<file path="src/rtl/fetch_pkg.sv">
// rtl/fetch_pkg.sv - shared constants and FSM encoding for the instruction fetch unit
package fetch_pkg;

  localparam int unsigned INSTR_W = 32;
  localparam int unsigned PC_INC  = 4;
  localparam logic [INSTR_W-1:0] NOP = 32'h0000_0013;

  // Queue entry layout is {pc, instr}; the instruction occupies the low bits.
  localparam int unsigned ENTRY_INSTR_LSB = 0;
  localparam int unsigned ENTRY_PC_LSB    = INSTR_W;

  typedef enum logic [0:0] {
    ST_RUN  = 1'b0,
    ST_HALT = 1'b1
  } fetch_state_e;

endpackage

</file>
<file path="src/rtl/fetch_queue.sv">
// rtl/fetch_queue.sv - synchronous FIFO holding fetched {pc, instr} entries
module fetch_queue #(
  parameter int unsigned DEPTH = 2,
  parameter int unsigned WIDTH = 64
) (
  input  logic             clk,
  input  logic             rst_n,
  input  logic             push_i,
  input  logic             pop_i,
  input  logic             flush_i,
  input  logic [WIDTH-1:0] data_i,
  output logic [WIDTH-1:0] data_o,
  output logic             full_o,
  output logic             empty_o
);

  localparam int unsigned PTR_W = (DEPTH > 1) ? $clog2(DEPTH) : 1;
  localparam int unsigned CNT_W = $clog2(DEPTH + 1);

  logic [WIDTH-1:0] mem_q [DEPTH];
  logic [PTR_W-1:0] wr_ptr_q;
  logic [PTR_W-1:0] rd_ptr_q;
  logic [CNT_W-1:0] count_q;
  logic [WIDTH-1:0] last_q;
  logic             do_push;
  logic             do_pop;

  assign full_o  = (count_q == CNT_W'(DEPTH));
  assign empty_o = (count_q == '0);

  // Flush voids any same-cycle transfer; a push into a full queue needs a pop alongside it.
  assign do_pop  = pop_i & ~empty_o & ~flush_i;
  assign do_push = push_i & (~full_o | do_pop) & ~flush_i;

  // When empty, keep presenting the most recently popped entry.
  assign data_o = empty_o ? last_q : mem_q[rd_ptr_q];

  // Pointer, occupancy and last-popped bookkeeping.
  always_ff @(posedge clk or negedge rst_n) begin
    if (!rst_n) begin
      wr_ptr_q <= '0;
      rd_ptr_q <= '0;
      count_q  <= '0;
      last_q   <= '0;
    end else if (flush_i) begin
      wr_ptr_q <= '0;
      rd_ptr_q <= '0;
      count_q  <= '0;
    end else begin
      if (do_push) begin
        wr_ptr_q <= wr_ptr_q + PTR_W'(1);
      end
      if (do_pop) begin
        rd_ptr_q <= rd_ptr_q + PTR_W'(1);
        last_q   <= mem_q[rd_ptr_q];
      end
      if (do_push && !do_pop) begin
        count_q <= count_q + CNT_W'(1);
      end else if (do_pop && !do_push) begin
        count_q <= count_q - CNT_W'(1);
      end
    end
  end

  // Entry storage; contents are only meaningful below count_q, so no reset is needed.
  always_ff @(posedge clk) begin
    if (do_push) begin
      mem_q[wr_ptr_q] <= data_i;
    end
  end

endmodule

</file>
<file path="src/rtl/instr_fetch_unit.sv">
// rtl/instr_fetch_unit.sv - PC, fetch/redirect arbitration and halt FSM; optional FETCH_MISALIGN_TRAP_EN
module instr_fetch_unit
  import fetch_pkg::*;
#(
  parameter int unsigned        ADDR_W   = 32,
  parameter logic [ADDR_W-1:0]  RESET_PC = '0,
  parameter int unsigned        FQ_DEPTH = 2
) (
  input  logic               clk,
  input  logic               rst_n,
  input  logic               fetch_en,
  output logic [ADDR_W-1:0]  imem_addr,
  input  logic [INSTR_W-1:0] imem_rdata,
  input  logic               redirect_valid,
  input  logic [ADDR_W-1:0]  redirect_pc,
  output logic               out_valid,
  input  logic               out_ready,
  output logic [ADDR_W-1:0]  out_pc,
  output logic [INSTR_W-1:0] out_instr,
  output logic               fetch_fault
);

  localparam int unsigned ENTRY_W = ADDR_W + INSTR_W;

  logic [ADDR_W-1:0]  pc_q, pc_d;
  fetch_state_e       state_q, state_d;
  logic               fault_q, fault_d;
  logic [ADDR_W-1:0]  redir_target;
  logic               redir_misaligned;
  logic               q_full, q_empty;
  logic               push, pop;
  logic [ENTRY_W-1:0] head;

`ifdef FETCH_MISALIGN_TRAP_EN
  assign redir_target     = redirect_pc;
  assign redir_misaligned = |redirect_pc[1:0];
`else
  assign redir_target     = redirect_pc & ~ADDR_W'(3);
  assign redir_misaligned = 1'b0;
`endif

  assign pop  = ~q_empty & out_ready;
  assign push = fetch_en & ~redirect_valid & (state_q == ST_RUN) & (~q_full | pop);

  fetch_queue #(
    .DEPTH (FQ_DEPTH),
    .WIDTH (ENTRY_W)
  ) u_queue (
    .clk     (clk),
    .rst_n   (rst_n),
    .push_i  (push),
    .pop_i   (pop),
    .flush_i (redirect_valid),
    .data_i  ({pc_q, imem_rdata}),
    .data_o  (head),
    .full_o  (q_full),
    .empty_o (q_empty)
  );

  assign imem_addr   = pc_q;
  assign out_valid   = ~q_empty;
  assign out_pc      = head[ENTRY_PC_LSB +: ADDR_W];
  assign out_instr   = head[ENTRY_INSTR_LSB +: INSTR_W];
  assign fetch_fault = fault_q;

  // Next PC, FSM state and sticky fault; redirect outranks sequential fetch.
  always_comb begin
    state_d = state_q;
    fault_d = fault_q;
    pc_d    = pc_q;
    if (redirect_valid) begin
      if (redir_misaligned) begin
        state_d = ST_HALT;
        fault_d = 1'b1;
      end else begin
        state_d = ST_RUN;
        fault_d = 1'b0;
        pc_d    = redir_target;
      end
    end else if (push) begin
      pc_d = pc_q + ADDR_W'(PC_INC);
    end
  end

  // State registers for PC, FSM and fault flag.
  always_ff @(posedge clk or negedge rst_n) begin
    if (!rst_n) begin
      pc_q    <= RESET_PC;
      state_q <= ST_RUN;
      fault_q <= 1'b0;
    end else begin
      pc_q    <= pc_d;
      state_q <= state_d;
      fault_q <= fault_d;
    end
  end

endmodule

</file>
<file path="config.mk">
export PLATFORM = ihp-sg13g2
export DESIGN_NAME = instr_fetch_unit
export DESIGN_NICKNAME = d
export VERILOG_FILES = /design/src/rtl/fetch_pkg.sv /design/src/rtl/fetch_queue.sv /design/src/rtl/instr_fetch_unit.sv
export SDC_FILE = /design/constraint.sdc
export NUM_CORES = 1
export LEC_CHECK = 0
export BUFFER_PORTS_ARGS = -buffer_cell sg13g2_buf_4
export CAP_MARGIN = 40
export CORE_MARGIN = 25
export CORE_UTILIZATION = 30
export DETAILED_ROUTE_END_ITERATION = 8
export SYNTH_ARGS = -nofsm -noshare
export SYNTH_HDL_FRONTEND = slang
export SYNTH_SLANG_ARGS = --single-unit
export TNS_END_PERCENT = 1
</file>
<file path="constraint.sdc">
create_clock -name clk -period 2.76 [get_ports clk]
set_input_delay 0.276 -clock clk [delete_from_list [all_inputs] [get_ports clk]]
set_output_delay 0.276 -clock clk [all_outputs]
set_load 0.02 [all_outputs]
</file>
# After elaboration in Yosys (flattened, before gate mapping)
# Memories as Yosys holds them, arrays and structs flattened.
# Cells that the tools add are included.
# word_totals
register_bits	100
ramBits	128
inputBits	69
out_inout_bits	98
word_cells	46
memories	1
# memory_table
memory	depth	width	rd	rd_ports_with_merged_regs	write_ports	line_no	rtl
u_queue.mem_q	2	64	1	0	1	fetch_queue.sv:20	logic [WIDTH-1:0] mem_q [DEPTH];
# op_classes
add_sub_neg	5
n_eq_ne	1
muxes	12
n_bitwise	12
n_reduce_logical	10
# op_table
cell	n
$mux W32	2
$mux W64	1
$add A32 B3 Y32 const B	1
$and A1 B1 Y1	7
$mux W1	6
$mux W2	3
$reduce_bool A2 Y1	3
$not A1 Y1	3
$reduce_bool A3 Y1	1
$add A1 B1 Y1 const B	2
$add A2 B1 Y2 const B	1
$eq A2 B2 Y1 const B	1
$logic_and A1 B1 Y1	2
$logic_not A1 Y1	2
$logic_not A2 Y1	1
$or A1 B1 Y1	2
$reduce_and A2 Y1	1
$sub A2 B1 Y2 const B	1

# Longest topological paths before layout
# Gate-level depths: netlist of run 1.
# depth
ltp_word	13
ltp_mapped	8
depth_no_buf	5

# By module
# Synthesis of run 1 repeated with hierarchy kept, for this count alone.
# hier_totals
cells_unflattened	783
area_unflattened_um2	19444.8
# modules_own_cells
module	n_inst	cells_per_inst	area_per_inst_um2	seq_area_each_um2
fetch_queue	1	581	16304.2	9601.8
instr_fetch_unit	1	202	3140.7	1469.7

# Worst setup path before layout of run 1
# OpenSTA, ideal clock, no wires.
# synth_timing
kind	register to register
startpoint	register pc_q[15] (netlist: imem_addr[15])
endpoint	register pc_q[30] (netlist: imem_addr[30])
setup_time_ps	119
arrival_ps	1152
required_time_ps	2641
path_slack_ps	1489
stages_incl_launch_ff	8
path_buffers	2
period_less_slack_ps	1271
cell_sequence	dfrbpq_1 buf_8 and4_1 nand2_2 or3_1 buf_8 or4_1 nand3_1
# synth_via
elab_chain_len	3
# synth_rtl
item	line_no	rtl
from (decl)	instr_fetch_unit.sv:25	logic [ADDR_W-1:0] pc_q, pc_d;
from (signal assigned)	instr_fetch_unit.sv:92	pc_q <= pc_d;
$add A32 B3 Y32	instr_fetch_unit.sv:81	pc_d = pc_q + ADDR_W'(PC_INC);
$mux W32	instr_fetch_unit.sv:80	end else if (push) begin
$mux W32	instr_fetch_unit.sv:71	if (redirect_valid) begin
# No other way between the ends. The select of a mux whose other input is x is not followed.
# A chain may end at the register's enable or synchronous reset.

# Worst setup path after layout of run 1
# layout_timing
startpoint	register u_queue.count_q[1]
endpoint	output out_instr[16]
# layout_via
elab_chain_len	2
# layout_rtl
item	line_no	rtl
from (decl)	fetch_queue.sv:23	logic [CNT_W-1:0] count_q;
from (signal assigned)	fetch_queue.sv:58	count_q <= count_q + CNT_W'(1);
from (signal assigned)	fetch_queue.sv:60	count_q <= count_q - CNT_W'(1);
$logic_not A2 Y1	fetch_queue.sv:29	assign empty_o = (count_q == '0);
$mux W64	fetch_queue.sv:36	assign data_o = empty_o ? last_q : mem_q[rd_ptr_q];
to (decl)	instr_fetch_unit.sv:19	output logic [INSTR_W-1:0] out_instr,
# No other way between the ends.

==> results of run 1 <==
## layout by cell type (no fill, tap or decap), types with 4 or more instances in the layout
master,count
sg13g2_o21ai_1,30
sg13g2_nor2_1,12
sg13g2_buf_16,28
sg13g2_nor2b_1,4
sg13g2_nor3_1,10
sg13g2_inv_1,14
sg13g2_buf_1,80
sg13g2_xor2_1,4
sg13g2_nor4_1,4
sg13g2_buf_2,6
sg13g2_and4_1,4
sg13g2_buf_4,159
sg13g2_xnor2_1,23
sg13g2_dfrbpq_1,220
sg13g2_buf_8,5
sg13g2_tiehi,124
sg13g2_nand3_1,10
sg13g2_nand4_1,7
sg13g2_tielo,5
sg13g2_nand2_1,38
sg13g2_mux2_1,310
sg13g2_nor4_2,8
## final timing paths
check / from / end / slack [ns]
max: u_queue.count_q[1]$_DFFE_PN0P_ / out_instr[16] / 0.74
min: redirect_pc[21] / imem_addr[21]$_DFFE_PN0P_ / 0.14
max reg2reg: u_queue.count_q[1]$_DFFE_PN0P_ / u_queue.last_q[38]$_DFFE_PN0P_ / 1.16
min reg2reg: u_queue.mem_q[1][38]$_DFFE_PP_ / u_queue.mem_q[1][38]$_DFFE_PP_ / 0.31
max in group asynchronous: rst_n / u_queue.last_q[61]$_DFFE_PN0P_ / 1.78
min in group asynchronous: rst_n / u_queue.last_q[10]$_DFFE_PN0P_ / 0.20
## synthesized netlist by cell type (3+ instances only)
cell	number	area (sq um)
sg13g2_buf_2	21	191
sg13g2_dfrbpq_1	220	10800
sg13g2_buf_1	24	174
sg13g2_nand3_1	10	90.7
sg13g2_nor2b_1	4	36.3
sg13g2_mux2_1	310	5620
sg13g2_nor4_2	8	174
sg13g2_nor2_1	12	87.1
sg13g2_nor3_1	10	90.7
sg13g2_nor4_1	4	43.5
sg13g2_or4_1	3	43.5
sg13g2_nand2_1	38	276
sg13g2_a21oi_1	3	27.2
sg13g2_nand2b_1	3	27.2
sg13g2_and2_1	3	27.2
sg13g2_buf_4	9	131
sg13g2_o21ai_1	30	272
sg13g2_xnor2_1	23	334
sg13g2_buf_8	19	448
sg13g2_inv_1	14	76.2
sg13g2_xor2_1	4	58.1
sg13g2_nand4_1	7	76.2
sg13g2_and4_1	4	58.1
## cells by family (layout without fill, tap and decap cells)
group / after synthesis / in the layout
DFF: 220 / 220
muxes: 312 / 312
AOI/OAI and AO/OA: 36 / 36
buffers and inverters: 87 / 293
other: 2 / 129
xor gates and xnor gates: 27 / 27
and+or+nand+nor: 113 / 113
## worst register-to-register path: cells and delay by family, from the launching register on
kind,cells,stage delay (ns)
buffers and inverters,2,0.47
and+or+nand+nor,3,0.55
muxes,1,0.22
DFF,1,0.24
## final cells by class
type	count	area, sq um
multi-input combinational	488	7510
sequential	220	10800
tie	129	936
clock buffer	33	1390
clock inverter	1	10.9
timing repair buffer	245	2940
fill	3821	39500
inverter	14	76.2
## metrics by stage
stage	std cells	instance area, sq um	util (%)
CTS	1130	23600	37.5
floorplan	924	20200	-
finish	1130	23600	37.5
global placement	1096	22200	35.2
global route	1130	23600	37.5
detailed placement	1096	22200	35.2
## registers in the layout (all words and copies together) (netlist names)
name,cells
u_queue.mem_q,124
u_queue.count_q,2
u_queue.wr_ptr_q,1
u_queue.rd_ptr_q,1
u_queue.last_q,62
imem_addr,30
## metal layers
layer / vias to the layer above / track usage, % / share of wire [%]
Metal5: - / 0 / 0.094
Metal4: 4 / 0.142 / 1.0
Metal3: 55 / 9.63 / 49
Metal2: 3005 / 11.9 / 50
Metal1: 3529 / - / -
## power groups by stage
stage	clock, mW	sequential, mW	combinational (mW)
3_5_place_dp	0	5.95	2.19
2_1_floorplan	0	5.84	1.37
4_1_cts	2.55	5.92	2.20
6_report	2.52	5.91	2.14
3_3_place_gp	0	5.92	2.17
5_1_grt	2.66	5.99	2.34
==> flow_summary.json, run 1 <==
{
  "result_of_the_run": "finished clean",
  "layout-drive-gt1-share_pct": 18.6,
  "syn-cell-area_sq_um": 19300,
  "power.internal_mw": 8.44,
  "yosys.area_share.xor_xnor_pct": 2.03,
  "synthCells": 797,
  "grt_pass1_wl_mm": 56.9,
  "worstPathBufferInverterCount": 4,
  "area.growth.synth_to_final_pct": 22.4,
  "synth_seq_cells": 220,
  "n_tap_cell": 0,
  "finalWirelength_mm": 38.2,
  "cts_tree": "done",
  "power_per_cell_area_nw_per_um2": 447,
  "synth_compound_area_share_pct": 1.76,
  "slew_viol_final": 0,
  "p_clk_share_pct": 23.8,
  "clock_tree.buffer_depth": 3,
  "crit_path_max_incr_delay_ns": 0.25,
  "count_of_tritonroute_iterations_in_the_first_routing_pass": 4,
  "timing.max_slew.rel_slack_pct": 83.3,
  "max-vdd-ir-drop_uv": 5540,
  "leakage_nw": 2640,
  "p_comb_share_pct": 20.2,
  "synth.distinct_cells": 33,
  "die_h_um": 304,
  "largest_net_degree_at_the_start_of_global_routing": 9,
  "wl_per_cell_um": 33.8,
  "timing.critical_path.fanout_max": 8,
  "wl_metal4_um": 385,
  "total_drc_errors_in_the_routed_layout": 0,
  "tritoncts_num_sinks": 220,
  "critical_path.endpoint_type": "output port",
  "synth_comb_area_leader": "multiplexers",
  "cp.arrival_ns": 1.74,
  "finalSetupViolations": 0,
  "overall_track_demand_over_capacity_in_global_routing_pct": 5.36,
  "initial_standard_cell_utilization_of_the_core_pct": 30.6,
  "required_time_at_the_endpoint_of_the_critical_path_ns": 2.48,
  "switching_share_pct": 20.1,
  "via_cell_ratio": 5.83,
  "antenna_found_initial": 0,
  "tritoncts.num_buffers": 33,
  "core_sq_um": 63100,
  "synth_seq_area_share_pct": 55.8,
  "layout_worst_path_cycle_share_pct": 73.1,
  "clkLatencyLatePin_ns": 0.30,
  "synth-warning-count": 1,
  "num_antenna_cells": 0,
  "family_of_cells_with_the_greatest_summed_delay_on_the_critical_path": "buffers and inverters",
  "io_pins": 167,
  "drt-initial-drc-count": 245,
  "critPathSlowestCell": "sg13g2_buf_1",
  "post_cts_hold_buffer_count": 0,
  "ant_nets": 0,
  "yosys_most_used_dff": "sg13g2_dfrbpq_1",
  "dieArea_sq_um": 92300,
  "fin_crit_ns": 2.02,
  "cts.htree.levels": 2,
  "final_critical_path_setup_slack_ns": 0.742,
  "achievable-frequency_mhz": 495,
  "hold_path.class": "in -> reg",
  "switchingPower_mw": 2.13,
  "synth_area_per_cell_sq_um": 24.2,
  "worst-setup-path-type": "reg -> out",
  "p_seq_share_pct": 56.0,
  "setup_tns_ns": 0,
  "hold_viol_final": 0,
  "fanout_violations": 0,
  "worst_hold_slack_ns": 0.136,
  "pre_cts_slack_ns": 1.01,
  "r2r_cells": 6,
  "first_global_vias": 7492,
  "hpwlAfterDp_mm": 30.1,
  "cts_repair_resize_count": 0,
  "routability_congestion_estimate_from_global_placement": 0.545,
  "final.setup_skew_ns": 0.0104,
  "timing.critical_path.cells": "or2_1 -> buf_2 -> buf_1 -> buf_1 -> mux2_1 -> buf_4",
  "worst_setup_hold_path_clk_slew_ns": 0.03,
  "path_common_cell": "sg13g2_buf_1",
  "crit_path_start_kind": "register",
  "core.rowCount": 66,
  "metal3RoutedLength_mm": 18.7,
  "post_synth_mux_area_share_pct": 29.3,
  "post_synth_and_or_nand_nor_area_fraction_pct": 5.75,
  "reported_max_cap_violation_count": 0,
  "port-buffer-count": 159,
  "clock-root-buffer": "sg13g2_buf_8",
  "worst_slew_pin_slew_ns": 0.419,
  "wl_on_metal2_mm": 19.1,
  "fin_total_pwr_mw": 10.6,
  "fp.dieW_um": 304,
  "hold_path_depth": 3,
  "globalRouteOverflowTotal": 0,
  "rsz0062_at_grt": "false",
  "number_of_setup_buffers_added_after_cts": 0,
  "cp.depth": 6,
  "nets": 1200,
  "route.vias.total": 6593
}
No activity file was read; power rests on OpenSTA's default activity.
==> run 2, diff against run 1 <==
==> constraint.sdc (replaced) <==
create_clock -name clk -period 1.82 [get_ports clk]
set_input_delay 0.182 -clock clk [delete_from_list [all_inputs] [get_ports clk]]
set_output_delay 0.182 -clock clk [all_outputs]
set_load 0.02 [all_outputs]
==> run 2 against run 1 <==
Final cell count rose by 0.88%. Clock power increased by 51%. Sequential share of layout area is 0.36 points lower. Critical endpoint is now out_pc[17]. Largest power group unchanged. Largest cell class unchanged. Clock-buffer cell count unchanged. Critical path type unchanged.
==> flow_summary.json, run 2 (synthesis gave the netlist of run 1 again) <==
{
  "result_of_the_run": "finished clean",
  "layout-drive-gt1-share_pct": 20.2,
  "hold_path.class": "in -> reg",
  "hpwlAfterDp_mm": 30.5,
  "first_global_vias": 7378,
  "clkLatencyLatePin_ns": 0.30,
  "ant_nets": 0,
  "total_drc_errors_in_the_routed_layout": 0,
  "worst_hold_slack_ns": 0.0437,
  "n_tap_cell": 0,
  "fp.dieW_um": 304,
  "wl_metal4_um": 90,
  "largest_reg_flops": 124,
  "timing.critical_path.fanout_max": 8,
  "largest_net_degree_at_the_start_of_global_routing": 9,
  "seqCellArea_sq_um": 10800,
  "final_critical_path_setup_slack_ns": 0.181,
  "reported_max_cap_violation_count": 0,
  "fin_total_pwr_mw": 16.0,
  "number_of_instances_in_the_placed_design": 1106,
  "clock-root-buffer": "sg13g2_buf_8",
  "leading_cell_type_in_the_layout_fill_and_taps_excluded": "sg13g2_mux2_1",
  "highest_layer": "Metal4",
  "area.growth.synth_to_final_pct": 23.3,
  "worst_slew_pin_slew_ns": 0.349,
  "power_per_cell_area_nw_per_um2": 673,
  "core.rowCount": 66,
  "worst-setup-path-type": "reg -> out",
  "core_sq_um": 63100,
  "cp.arrival_ns": 1.46,
  "achievable-frequency_mhz": 610,
  "grt_pass1_wl_mm": 57.2,
  "globalRouteOverflowTotal": 0,
  "pre_cts_slack_ns": 0.273,
  "die_h_um": 304,
  "port-buffer-count": 159,
  "max-vdd-ir-drop_uv": 7340,
  "worst_setup_hold_path_clk_slew_ns": 0.03,
  "rsz0062_at_grt": "false",
  "number_of_setup_buffers_added_after_cts": 0,
  "fanout_violations": 0,
  "overall_track_demand_over_capacity_in_global_routing_pct": 5.39,
  "metal3RoutedLength_mm": 18.7,
  "required_time_at_the_endpoint_of_the_critical_path_ns": 1.64,
  "most-common-layout-cells": "sg13g2_mux2_1 (310), sg13g2_dfrbpq_1 (220), sg13g2_buf_4 (163)",
  "cts.htree.levels": 2,
  "hold_viol_final": 0,
  "finalWirelength_mm": 38.5,
  "setup_tns_ns": 0,
  "tritoncts_num_sinks": 220,
  "dieArea_sq_um": 92300,
  "n_fill_cell": 3824,
  "finalSetupViolations": 0,
  "via_cell_ratio": 5.75,
  "num_antenna_cells": 0,
  "final.setup_skew_ns": 0.00698,
  "finish.cell_count_without_fillers": 1140,
  "layout_worst_path_cycle_share_pct": 90.1,
  "multiInputGateArea_sq_um": 7510,
  "timing.max_slew.rel_slack_pct": 86.1,
  "wl_on_metal2_mm": 19.7,
  "crit_path_start_kind": "register",
  "nets": 1210,
  "critical_path.endpoint_type": "output port",
  "count_of_tritonroute_iterations_in_the_first_routing_pass": 4,
  "initial_standard_cell_utilization_of_the_core_pct": 30.6,
  "post_cts_hold_buffer_count": 0,
  "antenna_found_initial": 0,
  "cts_tree": "done",
  "wl_per_cell_um": 33.7,
  "fin_crit_ns": 1.64,
  "max_flop_register": "u_queue.mem_q",
  "tritoncts.num_buffers": 33,
  "io_pins": 167,
  "clock_tree.buffer_depth": 3,
  "drt-initial-drc-count": 233,
  "slew_viol_final": 0,
  "routability_congestion_estimate_from_global_placement": 0.545,
  "route.vias.total": 6556,
  "leakage_nw": 2630
}
## run 2: cell types whose count changed in the layout (fill, tap and decap cells not counted), sizes merged
| cell | before | now |
|---|---|---|
| buf | 278 | 288 |
## run 2: cell type report
class                      instances  area share [%]
clock buffer                      33            5.83
clock inverter                     1          0.0457
inverter                          14           0.320
multi-input combinational        488            31.5
sequential                       220            45.2
tie                              129            3.93
timing repair buffer             255            13.1
## run 2: worst max-delay path: stages (launching register included)
cell and delay [ns]:
sg13g2_dfrbpq_1 0.36, sg13g2_buf_1 0.32, sg13g2_mux2_1 0.23, sg13g2_mux2_1 0.14
sg13g2_buf_4 0.10
## run 2: what timing repair did
item                       CTS  global route
gates resized for setup      0             2
setup endpoints to repair    0             9
hold endpoints to repair     0             0
## run 2: metrics by stage
stage / util [%] / cell area (sq um)
2_1_floorplan: - / 20200
5_1_grt: 37.8 / 23800
3_5_place_dp: 35.5 / 22400
3_3_place_gp: 35.5 / 22400
4_1_cts: 37.7 / 23800
6_report: 37.8 / 23800
## run 2: worst paths after layout
| path | startpoint | to | slack (ns) | cells past startpoint |
|---|---|---|---|---|
| min reg2reg | u_queue.mem_q[1][20]$_DFFE_PP_ | u_queue.mem_q[1][20]$_DFFE_PP_ | 0.31 | 1 |
| min | redirect_pc[9] | imem_addr[9]$_DFFE_PN0P_ | 0.04 | 3 |
| max | u_queue.rd_ptr_q$_DFFE_PN0P_ | out_pc[17] | 0.18 | 4 |
| min in group asynchronous | rst_n | imem_addr[28]$_DFFE_PN0P_ | 0.13 | 1 |
| max in group asynchronous | rst_n | u_queue.last_q[35]$_DFFE_PN0P_ | 1.16 | 4 |
| max reg2reg | imem_addr[10]$_DFFE_PN0P_ | imem_addr[30]$_DFFE_PN0P_ | 0.29 | 5 |
## run 2: layer usage
metal	track usage, %	up-vias
Metal1	-	3552
Metal2	12.3	2976
Metal3	9.53	28
Metal4	0	0
Metal5	0	-
## run 2: power by group
group / switching [mW] / internal, mW / total, mW
Sequential: 0.508 / 8.45 / 8.96
Clock: 1.37 / 2.43 / 3.81
Combinational: 1.34 / 1.94 / 3.28
==> run 3, diff against run 2 <==
==> constraint.sdc (replaced) <==
create_clock -name clk -period 1.6 [get_ports clk]
set_input_delay 0.16 -clock clk [delete_from_list [all_inputs] [get_ports clk]]
set_output_delay 0.16 -clock clk [all_outputs]
set_load 0.02 [all_outputs]
==> run 3 against run 2 <==
Via count fell by 1.7%. Sequential power increased by 14%. Largest cell class unchanged. First-iteration DRC count shrank 14%. Critical endpoint unchanged. Critical path depth up 1.
==> flow_summary.json, run 3 (synthesis gave the netlist of run 1 again) <==
{
  "clkLatencyLatePin_ns": 0.30,
  "via_cell_ratio": 5.58,
  "max-vdd-ir-drop_uv": 6750,
  "timing.critical_path.fanout_max": 8,
  "p_comb_share_pct": 20.6,
  "power.internal_mw": 14.6,
  "fp.dieW_um": 304,
  "setup_tns_ns": 0,
  "nets": 1225,
  "leakage_nw": 2630,
  "die_h_um": 304,
  "hold_viol_final": 0,
  "fin_total_pwr_mw": 18.3,
  "wl_metal4_um": 161,
  "placement.cell_area_sq_um": 22600,
  "final_critical_path_setup_slack_ns": 0.0885,
  "io_pins": 167,
  "max_flop_register": "u_queue.mem_q",
  "layout_worst_path_cycle_share_pct": 94.5,
  "clock_tree.buffer_depth": 3,
  "worst_slew_pin_slew_ns": 0.359,
  "core_sq_um": 63100,
  "rsz0062_at_grt": "false",
  "num_antenna_cells": 0,
  "grt_pass1_wl_mm": 56.2,
  "pre_cts_slack_ns": 0.140,
  "dieArea_sq_um": 92300,
  "most-common-layout-cells": "sg13g2_mux2_1 (310), sg13g2_dfrbpq_1 (219), sg13g2_buf_4 (167)",
  "cts_tree": "done",
  "finish.cell_count_without_fillers": 1155,
  "metal3RoutedLength_mm": 18.2,
  "route.vias.total": 6442,
  "count_of_tritonroute_iterations_in_the_first_routing_pass": 4,
  "drt-initial-drc-count": 201,
  "startpoint_of_the_most_critical_setup_path": "u_queue.count_q[0]$_DFFE_PN0P_",
  "routability_congestion_estimate_from_global_placement": 0.542,
  "worst_r2r_startpoint": "imem_addr[11]$_DFFE_PN0P_",
  "reported_max_cap_violation_count": 0,
  "final_core_utilization_pct": 38.1,
  "fanout_violations": 0,
  "wl_on_metal2_mm": 19.2,
  "antenna_found_initial": 0,
  "crit_path_start_kind": "register",
  "power_per_cell_area_nw_per_um2": 759,
  "cts.htree.levels": 2,
  "worst_setup_hold_path_clk_slew_ns": 0.03,
  "area.growth.synth_to_final_pct": 24.4,
  "globalRouteOverflowTotal": 0,
  "worst-setup-path-type": "reg -> out",
  "required_time_at_the_endpoint_of_the_critical_path_ns": 1.44,
  "tritoncts.num_buffers": 33,
  "finalWirelength_mm": 37.6,
  "leading_cell_type_in_the_layout_fill_and_taps_excluded": "sg13g2_mux2_1",
  "hold_path_startpoint": "redirect_pc[17]",
  "worst_hold_slack_ns": 0.0287,
  "achievable-frequency_mhz": 662,
  "overall_track_demand_over_capacity_in_global_routing_pct": 5.28,
  "ant_nets": 0,
  "cp.arrival_ns": 1.35,
  "switchingPower_mw": 3.65,
  "p_clk_share_pct": 23.7,
  "largest_net_degree_at_the_start_of_global_routing": 9,
  "finalSetupViolations": 0,
  "largest_reg_flops": 124,
  "total_drc_errors_in_the_routed_layout": 0,
  "port-buffer-count": 159,
  "n_tap_cell": 0,
  "wl_per_cell_um": 32.6,
  "first_global_vias": 7324,
  "initial_standard_cell_utilization_of_the_core_pct": 30.6,
  "number_of_setup_buffers_added_after_cts": 0,
  "design_area_sq_um": 24000,
  "hold_path.class": "in -> reg",
  "slew_viol_final": 0,
  "core.rowCount": 66,
  "n_fill_cell": 3748,
  "p_seq_share_pct": 55.7,
  "final.setup_skew_ns": 0.00807,
  "timing.max_slew.rel_slack_pct": 85.7,
  "critical_path.endpoint_type": "output port",
  "clock-root-buffer": "sg13g2_buf_8",
  "switching_share_pct": 20.0,
  "hpwlAfterDp_mm": 29.9,
  "tritoncts_num_sinks": 220,
  "fin_crit_ns": 1.51,
  "number_of_instances_in_the_placed_design": 1118,
  "layout-drive-gt1-share_pct": 20.9,
  "result_of_the_run": "finished clean"
}
-- run 3: final timing paths --
| path | to | slack, ns | cells past startpoint |
|---|---|---|---|
| worst max-delay path | out_pc[17] | 0.09 | 5 |
| worst min-delay path | imem_addr[17]$_DFFE_PN0P_ | 0.03 | 3 |
| worst max register to register | imem_addr[30]$_DFFE_PN0P_ | 0.16 | 5 |
| worst min register to register | u_queue.mem_q[0][22]$_DFFE_PP_ | 0.31 | 1 |
| max in group asynchronous | u_queue.last_q[0]$_DFFE_PN0P_ | 1.01 | 3 |
| min in group asynchronous | imem_addr[28]$_DFFE_PN0P_ | 0.11 | 1 |
-- run 3: layout make-up --
class | instances | area (sq um) | area share (%)
timing repair buffer | 270 | 3340 | 13.9
inverter | 14 | 76.2 | 0.317
clock inverter | 1 | 10.9 | 0.0453
tie | 129 | 936 | 3.89
sequential | 220 | 10800 | 44.8
clock buffer | 33 | 1390 | 5.77
multi-input combinational | 488 | 7510 | 31.2
-- run 3: routing by layer --
layer | vias to the layer above | GRT usage [%] | share of wire [%]
Metal1 | 3581 | - | -
Metal3 | 21 | 9.30 | 48
Metal2 | 2840 | 12.1 | 51
Metal4 | 0 | 0 | 0.43
Metal5 | - | 0 | 0
-- run 3: timing repair --
item / 4_1_cts / 5_1_grt
pin swaps: 0 / 1
hold endpoints to repair: 2 / 1
gates resized for setup: 7 / 3
endpoints found under the setup margin: 31 / 19
hold buffers: 2 / 1
-- run 3: worst max-delay path, stage by stage (launching register included) --
cell             delay (ns)
sg13g2_dfrbpq_1        0.22
sg13g2_or2_2           0.15
sg13g2_buf_2           0.15
sg13g2_buf_2           0.19
sg13g2_mux2_1          0.23
sg13g2_buf_4           0.11
-- run 3: power groups by stage --
stage	registers, mW	clock network, mW	logic, mW
floorplan	10.1	0	2.37
global placement	10.2	0	3.79
detailed placement	10.2	0	3.83
CTS	10.2	4.38	3.85
global route	10.3	4.58	4.10
finish	10.2	4.32	3.76
